**src/rtl/hamming_enc_arbiter.sv**
```systemverilog
// Round-robin arbiter feeding one shared Hamming(15,11) encoder; the encoded word
// is held on a valid/ready port, tagged with the requester index.
module hamming_enc_arbiter #(
    parameter int NUM_REQ = 4,
    parameter int ID_W    = 2
) (
    input  logic                 clk,
    input  logic                 rst,
    input  logic [NUM_REQ-1:0]   req_valid,
    input  logic [11*NUM_REQ-1:0] req_data,
    output logic [NUM_REQ-1:0]   req_ready,
    output logic                 cw_valid,
    output logic [14:0]          cw_data,
    output logic [ID_W-1:0]      cw_id,
    input  logic                 cw_ready,
    input  logic [3:0]           err_inj_pos,
    output logic                 busy,
    output logic [15:0]          words_sent
);

    // Output port handshake: a codeword transfers on a cycle where cw_valid and
    // cw_ready are both high; cw_valid, cw_data and cw_id stay stable until then.
    typedef enum logic [1:0] {IDLE, ENC, OUT} state_t;

    state_t          state_q, state_d;
    logic [ID_W-1:0] last_q, last_d;
    logic [ID_W-1:0] id_q, id_d;
    logic [10:0]     data_q, data_d;
    logic            cw_valid_q, cw_valid_d;
    logic [14:0]     cw_data_q, cw_data_d;
    logic [ID_W-1:0] cw_id_q, cw_id_d;
    logic [15:0]     words_q, words_d;

    logic            grant_found;
    logic [ID_W-1:0] winner;
    int              idx;
    logic [14:0]     inj_mask;

    function automatic logic [14:0] encode(input logic [10:0] d);
        logic [14:0] cw;
        cw       = '0;
        cw[14:8] = d[10:4];
        cw[6:4]  = d[3:1];
        cw[2]    = d[0];
        cw[0]    = d[0] ^ d[1] ^ d[3] ^ d[4] ^ d[6] ^ d[8] ^ d[10];
        cw[1]    = d[0] ^ d[2] ^ d[3] ^ d[5] ^ d[6] ^ d[9] ^ d[10];
        cw[3]    = d[1] ^ d[2] ^ d[3] ^ d[7] ^ d[8] ^ d[9] ^ d[10];
        cw[7]    = ^d[10:4];
        return cw;
    endfunction

    // Scan starts one past the last winner so a held request waits its turn.
    always_comb begin
        grant_found = 1'b0;
        winner      = '0;
        idx         = 0;
        for (int k = 1; k <= NUM_REQ; k++) begin
            idx = int'(last_q) + k;
            if (idx >= NUM_REQ) idx = idx - NUM_REQ;
            if (!grant_found && req_valid[idx]) begin
                grant_found = 1'b1;
                winner      = idx[ID_W-1:0];
            end
        end
    end

    always_comb begin
        req_ready = '0;
        if (state_q == IDLE && grant_found) req_ready[winner] = 1'b1;
    end

    assign inj_mask = (err_inj_pos == 4'd0) ? 15'd0 : (15'd1 << (err_inj_pos - 4'd1));

    always_comb begin
        state_d    = state_q;
        last_d     = last_q;
        id_d       = id_q;
        data_d     = data_q;
        cw_valid_d = cw_valid_q;
        cw_data_d  = cw_data_q;
        cw_id_d    = cw_id_q;
        words_d    = words_q;
        case (state_q)
            IDLE: begin
                if (grant_found) begin
                    data_d  = req_data[11*int'(winner) +: 11];
                    id_d    = winner;
                    last_d  = winner;
                    state_d = ENC;
                end
            end
            ENC: begin
                cw_data_d  = encode(data_q) ^ inj_mask;
                cw_id_d    = id_q;
                cw_valid_d = 1'b1;
                state_d    = OUT;
            end
            OUT: begin
                if (cw_ready) begin
                    cw_valid_d = 1'b0;
                    words_d    = words_q + 16'd1;
                    state_d    = IDLE;
                end
            end
            default: state_d = IDLE;
        endcase
    end

    always_ff @(posedge clk) begin
        if (rst) begin
            state_q    <= IDLE;
            last_q     <= ID_W'(NUM_REQ - 1);
            id_q       <= '0;
            data_q     <= '0;
            cw_valid_q <= 1'b0;
            cw_data_q  <= '0;
            cw_id_q    <= '0;
            words_q    <= '0;
        end else begin
            state_q    <= state_d;
            last_q     <= last_d;
            id_q       <= id_d;
            data_q     <= data_d;
            cw_valid_q <= cw_valid_d;
            cw_data_q  <= cw_data_d;
            cw_id_q    <= cw_id_d;
            words_q    <= words_d;
        end
    end

    assign cw_valid   = cw_valid_q;
    assign cw_data    = cw_data_q;
    assign cw_id      = cw_id_q;
    assign busy       = (state_q != IDLE);
    assign words_sent = words_q;

endmodule

```
**config.mk**
```make
export PLATFORM = ihp-sg13g2
export DESIGN_NAME = hamming_enc_arbiter
export DESIGN_NICKNAME = d
export VERILOG_FILES = /design/src/rtl/hamming_enc_arbiter.sv
export SDC_FILE = /design/constraint.sdc
export NUM_CORES = 1
export LEC_CHECK = 0
export ABC_AREA = 1
export CAP_MARGIN = 15
export CELL_PAD_IN_SITES_DETAIL_PLACEMENT = 0
export CELL_PAD_IN_SITES_GLOBAL_PLACEMENT = 2
export CORE_ASPECT_RATIO = 0.9
export CORE_MARGIN = 20
export CORE_UTILIZATION = 41
export DETAILED_ROUTE_END_ITERATION = 8
export DONT_BUFFER_PORTS = 1
export GPL_TIMING_DRIVEN = 0
export PLACE_DENSITY = 0.95
export SYNTH_ARGS = -nofsm -noshare
export SYNTH_HDL_FRONTEND = slang
export SYNTH_SLANG_ARGS = --single-unit
export TNS_END_PERCENT = 10
```
**constraint.sdc**
```tcl
create_clock -name clk -period 2.17 [get_ports clk]
set_clock_uncertainty 0.05 [all_clocks]
set_input_delay 0.1085 -clock clk [delete_from_list [all_inputs] [get_ports clk]]
set_output_delay 0.1085 -clock clk [all_outputs]
set_load 0.01 [all_outputs]
```
==> results of run 1 <==
==> cells in the final DEF, fill, tap and decap left out, drive strengths merged <==
cell         count
dfrbpq          51
tiehi           51
nor2            47
nand3           46
buf             45
nand2           40
a21oi           36
inv             34
o21ai           33
xnor2           23
nor2b           16
nor3            15
xor2            14
nand4            7
nand2b           4
and2             2
dlygate4sd3      2
nand3b           1
nor4             1
==> cell type report <==
class / instances / share of cell area [%]
plain buffers: 18 / 2.25
clock buffers: 9 / 2.11
clock inverters: 5 / 0.439
inverters: 29 / 2.63
multi-input cells: 285 / 43.6
flip-flops and latches: 51 / 40.3
tie cells: 51 / 5.97
repair buffers: 20 / 2.72
==> registers in the layout (all words and copies together) (netlist names) <==
name	flops
cw_data	15
cw_id	2
cw_valid	1
data_q	11
id_q	2
last_q	2
state_q	2
words_sent	16
==> kinds of logic after synthesis <==
kind of cell / after synthesis / synth area share [%]
AOI/OAI and AO/OA: 69 / 11.4
xor gates and xnor gates: 37 / 9.78
buffers and inverters: 47 / 5.52
DFF: 51 / 45.5
other: 1 / 0.132
and+or+nand+nor: 179 / 27.7
==> critical path, cell delays in order, from the launching register on <==
cell and delay [ns]:
dfrbpq_1 0.20, buf_2 0.10, buf_2 0.12, nand2_1 0.07, o21ai_1 0.06, inv_1 0.07
o21ai_1 0.18, inv_1 0.09, nand2_1 0.05, nand3_1 0.11, nand2_2 0.11, buf_1 0.12
buf_2 0.13, nor2b_2 0.15
==> where the power goes <==
group	total, mW	internal (mW)	switching (mW)
combinational	1.75	0.722	1.03
clock	0.364	0.160	0.204
sequential	1.70	1.55	0.150
==> path summary, 6_finish.rpt <==
check	startpoint	to	slack, ns	cells past startpoint
worst min register to register	id_q[1]	cw_id[1]	0.26	2
worst min-delay path	err_inj_pos[0]	cw_data[10]	0.02	3
worst max-delay path	last_q[0]	req_ready[2]	0.22	13
worst max register to register	last_q[0]	data_q[1]	0.25	17
==> repair_timing <==
item,in CTS,in global routing
gates resized for setup,0,8
hold endpoints to repair,6,0
hold buffers,2,0
setup endpoints to repair,0,6
==> per-stage QoR <==
stage | instances | hold slack, ns
floorplan | 434 | 0.198
finish | 468 | 0.0184
CTS | 468 | 0.00640
global placement | 434 | 0.205
detailed placement | 452 | 0.210
global route | 468 | 0.000897
==> routing by layer <==
| layer | up-vias | share of wire (%) | global-route usage (%) |
|---|---|---|---|
| Metal5 | - | 0 | 0 |
| Metal2 | 1155 | 51 | 16.1 |
| Metal4 | 0 | 1.0 | 0 |
| Metal3 | 30 | 48 | 11.4 |
| Metal1 | 1427 | - | - |
==> flow_summary.toml, run 1 <==
[cts]
clkSlewWorstSetupHoldPaths_ns = 0.05
htree_levels = 3
clk_latency_ns = 0.23
cts_root_buf = "buf_4"
cts_tree = "done"
cts_buffers = 9
clk_path_buf_depth = 2
numClockSinks = 51
cts_setup_buffers = 0

[global_route]
grt_max_degree = 9
antenna_found_initial = 0
track_usage_pct = 6.73
grt_pass1_vias = 2755
gr-total-overflow = 0
grt_pass1_wl_mm = 17.9

[sta]
worst_pin_slew_ns = 0.324
drv_fanout = 0
drv_slew = 0
slew_headroom_pct = 87.1
fin_crit_sh_pct = 89.7
finalSetupViolations = 0
max_freq_mhz = 514
layout_setup_ws_ns = 0.224
hold_violations = 0
rsz0062_at_grt = "false"
fin_crit_ns = 1.95
finalSetupTns_ns = 0

[floorplanning]
io_pins = 94
coreArea_um2 = 12900
taps = 0
dieArea_um2 = 24300
start_util_pct = 42.7
die_w_um = 162
die-height_um = 150
num_rows = 28

[placed_design]
pre_cts_ws_ns = 0.227
gp_congestion = 0.593
hpwlAfterDp_mm = 9.89
io_buffers = 0
placed_area_um2 = 5980

[logic_synthesis]
syn-cell-area_um2 = 5490
ys_seq_elements = 51
synthFlopType = "dfrbpq_1"
synth_top_cell_by_area = "dfrbpq_1"
synth_area_leaders = "dfrbpq_1 (46%), nand3_1 (7.6%), xnor2_1 (6.1%), a21oi_1 (5.9%), nor2_1 (5.9%)"
synth_top_cell_area_share_pct = 45.5
yosysMostFrequentCell = "dfrbpq_1"
synth_commonest_cells = "dfrbpq_1 (51), nand3_1 (46), nor2_1 (45)"
synth_warnings = 1
synthCells = 384
yosys.cell_types.count = 24
yosysSeqAreaShare_pct = 45.5
syn_area_per_cell_um2 = 14.3

[worst_setup_path]
crit_fanout = 8
crit_path_end_kind = "output port"
cp.required_ns = 2.01
start_kind = "flip-flop"
cp.arrival_ns = 1.79
crit_type = "flip-flop to output port"

[detailed_routing]
final_antenna_net_count = 0
metal4_length_um = 124
drc = 0
metal3_length_mm = 5.71
wl_mm = 11.9
routedLengthmetal2_mm = 6.04
drtIter0Drc = 124
dr.pass1.iters = 4
viasPerCell = 5.58
vias = 2612
wl_per_cell_um = 25.4

[run]
maxCapViolCount = 0

[final_layout]
fillers = 774
drive_gt1_share_pct = 6.41
syn2layout_area_growth_pct = 13.0
post-route-util_pct = 48.2
post-route-cell-area_um2 = 6200
diodes = 0
nNetsFinal = 520
area.sequential_um2 = 2500
multi_input_area_um2 = 2700

[pwr]
leakage_nw = 437
powerDensity_nw_per_um2 = 615
finalPower_mw = 3.81
peakVddDrop_mv = 6.14

[status]
outcome = "finished, final reports clean"

[hold_path]
worstHoldPathType = "primary input to flip-flop"
Power figures use the tool's default switching activity.
==> run 2: changes to the inputs <==
==> constraint.sdc (replaced) <==
create_clock -name clk -period 2.17 [get_ports clk]
set_clock_uncertainty 0.05 [all_clocks]
set_input_delay 0.217 -clock clk [delete_from_list [all_inputs] [get_ports clk]]
set_output_delay 0.217 -clock clk [all_outputs]
set_load 0.01 [all_outputs]
==> flow_summary.toml, run 2 (synthesis gave the netlist of run 1 again) <==
[cts]
clk_latency_ns = 0.23
clkSlewWorstSetupHoldPaths_ns = 0.05
clk_path_buf_depth = 2
numClockSinks = 51
cts_root_buf = "buf_4"
cts_tree = "done"
cts_buffers = 9
htree_levels = 3

[worst_setup_path]
crit_fanout = 8
crit_path_end_kind = "output port"
start_kind = "flip-flop"
cp.required_ns = 1.90
crit_type = "flip-flop to output port"
cp.arrival_ns = 1.75

[placed_design]
dp_cells = 452
io_buffers = 0
hpwlAfterDp_mm = 9.89
placed_area_um2 = 5980
pre_cts_ws_ns = 0.205
gp_congestion = 0.593

[floorplanning]
die_w_um = 162
start_util_pct = 42.7
io_pins = 94
taps = 0
die-height_um = 150
coreArea_um2 = 12900
num_rows = 28
dieArea_um2 = 24300

[sta]
max_freq_mhz = 496
holdWs_ns = 0.0722
layout_setup_ws_ns = 0.155
drv_fanout = 0
worst_pin_slew_ns = 0.325
finalSetupViolations = 0
fin_crit_ns = 2.02
finalSetupTns_ns = 0
fin_crit_sh_pct = 92.9
hold_violations = 0
drv_slew = 0
slew_headroom_pct = 87.1

[run]
maxCapViolCount = 0

[detailed_routing]
metal4_length_um = 114
wl_per_cell_um = 25.4
dr.pass1.iters = 4
metal3_length_mm = 5.74
final_antenna_net_count = 0
drc = 0
viasPerCell = 5.59
drtIter0Drc = 130
routedLengthmetal2_mm = 6.05
wl_mm = 11.9
vias = 2616

[pwr]
powerDensity_nw_per_um2 = 619
leakage_nw = 436
peakVddDrop_mv = 5.13
finalPower_mw = 3.83

[final_layout]
largest_reg_flops = 16
post-route-cell-area_um2 = 6190
post-route-util_pct = 48.1
final_cell_mix = "dfrbpq_1 (51), tiehi (51), nand3_1 (46)"
syn2layout_area_growth_pct = 12.7
fillers = 779
drive_gt1_share_pct = 6.62
nNetsFinal = 520
stdcell_count = 468
diodes = 0

[global_route]
track_usage_pct = 6.68
grt_pass1_vias = 2741
antenna_found_initial = 0
grt_pass1_wl_mm = 17.8
grt_max_degree = 9
gr-total-overflow = 0

[hold_path]
worstHoldPathType = "primary input to flip-flop"

[status]
outcome = "finished, final reports clean"
run 2: cell types whose count changed in the layout (fill, tap and decap cells not counted), sizes merged:
cell and change:
buf +2, dlygate4sd3 -2
run 2: worst paths after layout:
kind | cells past startpoint | slack, ns | endpoint | startpoint
setup / recovery | 13 | 0.15 | req_ready[2] | last_q[0]
hold / removal | 2 | 0.07 | state_q[1] | cw_ready
setup reg to reg | 17 | 0.23 | data_q[7] | last_q[0]
hold reg to reg | 2 | 0.26 | cw_id[1] | id_q[1]
run 2: critical path: stages (launching register included):
cell,delay (ns)
dfrbpq_1,0.20
buf_2,0.10
buf_2,0.12
nand2_1,0.07
o21ai_1,0.06
inv_1,0.07
o21ai_1,0.17
inv_1,0.08
nand2_1,0.04
nand3_1,0.11
nand2_2,0.08
buf_1,0.11
buf_2,0.14
nor2b_2,0.16
run 2: area by class of cell:
class	instances	area, µm²	area share [%]
clock buffers	9	131	2.11
clock inverters	5	27.2	0.440
multi-input cells	285	2710	43.8
repair buffers	20	151	2.43
plain buffers	18	140	2.26
flip-flops and latches	51	2500	40.4
inverters	29	163	2.64
tie cells	51	370	5.98
run 2: power breakdown:
group          total, mW  switching [mW]  internal [mW]
clock              0.364           0.204          0.160
combinational       1.77            1.04          0.731
sequential          1.70           0.151           1.55
run 2: routing by layer:
metal	up-vias	global-route usage, %	part of all wire [%]
Metal1	1427	-	-
Metal2	1156	15.9	51
Metal3	33	11.4	48
Metal4	0	0	0.96
Metal5	-	0	0
run 2: repair_timing:
action / CTS / global route
setup buffers: 0 / 2
endpoints found under the setup margin: 2 / 10
resized for setup: 3 / 6
pin swaps: 0 / 1
hold buffers: 0 / 0
==> run 3: changes to the inputs <==
- PLACE_DENSITY: 0.95 -> default
- PLACE_DENSITY_LB_ADDON: default -> 0.1
==> flow_summary.toml, run 3 (synthesis gave the netlist of run 1 again) <==
[final_layout]
stdcell_count = 468
final_cell_mix = "dfrbpq_1 (51), tiehi (51), nand3_1 (46)"
drive_gt1_share_pct = 7.05
diodes = 0
post-route-util_pct = 48.2
largest_reg_flops = 16
nNetsFinal = 520
syn2layout_area_growth_pct = 12.8

[worst_setup_path]
reg2reg_slack_ns = 0.24
cp.required_ns = 1.90
crit_type = "flip-flop to output port"
worst_path_most_repeated_cell = "buf_2"
crit_path_end_kind = "output port"
path_cells = "buf_2 > buf_2 > xnor2_1 > inv_1 > nand2_1 > nand2_1 > nor2_1 > nand3_1 > nand2b_2 > buf_1 > buf_2 > nand2_2 > nor2_2"
cpLargestDelayFamily = "simple AND/OR/NAND/NOR gates"
start_kind = "flip-flop"
slowest_delay_ns = 0.21
rr_worst_depth = 16
crit_fanout = 8
cp.arrival_ns = 1.71
cp_num_buf_inv = 5
reg2reg_from = "last_q[0]"
critPathSlowestCell = "dfrbpq_1"
reg2reg_to = "data_q[7]"

[sta]
worst_pin_slew_ns = 0.304
slew_headroom_pct = 87.9
fin_crit_ns = 1.98
drv_fanout = 0
finalSetupViolations = 0
fin_crit_sh_pct = 91.2
drv_slew = 0
hold_violations = 0
max_freq_mhz = 505

[global_route]
grt_max_degree = 9
antenna_found_initial = 0
grt_pass1_wl_mm = 17.9
grt_pass1_vias = 2672
track_usage_pct = 6.68
gr-total-overflow = 0

[pwr]
leakage_nw = 430
powerDensity_nw_per_um2 = 621
peakVddDrop_mv = 7.29

[detailed_routing]
dr.pass1.iters = 4
wl_per_cell_um = 25.0
viasPerCell = 5.47
final_antenna_net_count = 0
drc = 0
highest_layer = "Metal4"
metal4_length_um = 152
drtIter0Drc = 120
metal3_length_mm = 5.84
routedLengthmetal2_mm = 5.73
wl_mm = 11.7
vias = 2561

[floorplanning]
io_pins = 94
start_util_pct = 42.7
die-height_um = 150
num_rows = 28
dieArea_um2 = 24300
taps = 0
coreArea_um2 = 12900
die_w_um = 162

[run]
maxCapViolCount = 0

[cts]
cts_root_buf = "buf_4"
htree_levels = 3
cts_buffers = 9
clk_path_buf_depth = 2
cts_tree = "done"
clkSlewWorstSetupHoldPaths_ns = 0.05
clk_latency_ns = 0.23
numClockSinks = 51
cts_hold_buf = 0

[hold_path]
whs_endpoint = "state_q[1]"
hold_start = "cw_ready"
hold_depth = 2
worstHoldPathType = "primary input to flip-flop"

[placed_design]
hpwlAfterDp_mm = 9.73
dp_cells = 452
gp_congestion = 0.582
io_buffers = 0

[status]
outcome = "finished, final reports clean"
==> run 3: cell count changes in the layout (fill, tap and decap cells not counted) <==
| cell | change |
|---|---|
| buf_2 | +1 |
| buf_1 | -1 |
| inv_2 | +1 |
| inv_1 | -1 |
==> run 3: cell type report <==
type | count | area [µm²]
clock buffers | 9 | 131
fillers | 806 | 6660
repair buffers | 20 | 152
plain buffers | 18 | 140
tie cells | 51 | 370
inverters | 29 | 165
flip-flops and latches | 51 | 2500
multi-input cells | 285 | 2710
clock inverters | 5 | 27.2
==> run 3: how the worst max path moves through the flow <==
stage / startpoint / endpoint / slack, ns / depth (start not counted)
final: last_q[0] / req_ready[3] / 0.19 / 13
after global routing: last_q[0] / req_ready[3] / -0.01 / 13
after CTS: last_q[0] / req_ready[3] / 0.01 / 13
after detailed placement: last_q[0] / req_ready[2] / 0.16 / 13
after global placement: last_q[0] / req_ready[2] / 0.37 / 9
after floorplan: cw_ready / words_sent[14] / 0.71 / 9
==> run 3: through the flow <==
| stage | hold WS (ns) | TNS [ns] | setup slack (ns) | area, µm² | power [mW] |
|---|---|---|---|---|---|
| detailed placement | 0.240 | 0 | 0.159 | 5980 | 3.44 |
| floorplan | 0.216 | 0 | 0.712 | 5850 | 2.96 |
| finish | 0.0755 | 0 | 0.190 | 6190 | 3.85 |
| global placement | 0.236 | 0 | 0.366 | 5850 | 3.33 |
| CTS | 0.0706 | 0 | 0.0119 | 6150 | 3.84 |
| global route | 0.0618 | -0.0174 | -0.0107 | 6190 | 4.12 |
==> run 3: power breakdown <==
part	switching [mW]	total, mW	internal, mW
clock	0.204	0.365	0.160
combinational	1.04	1.78	0.738
sequential	0.153	1.70	1.55
total	1.40	3.85	2.44
==> run 3: what timing repair did <==
action / in CTS / in global routing
setup buffers: 0 / 2
endpoints found under the setup margin: 2 / 12
cloned: 0 / 0
resized for setup: 5 / 6
==> run 3: layer usage <==
layer,global-route usage (%),up-vias
Metal1,-,1431
Metal2,16.1,1108
Metal3,11.2,22
Metal4,0,0
Metal5,0,-
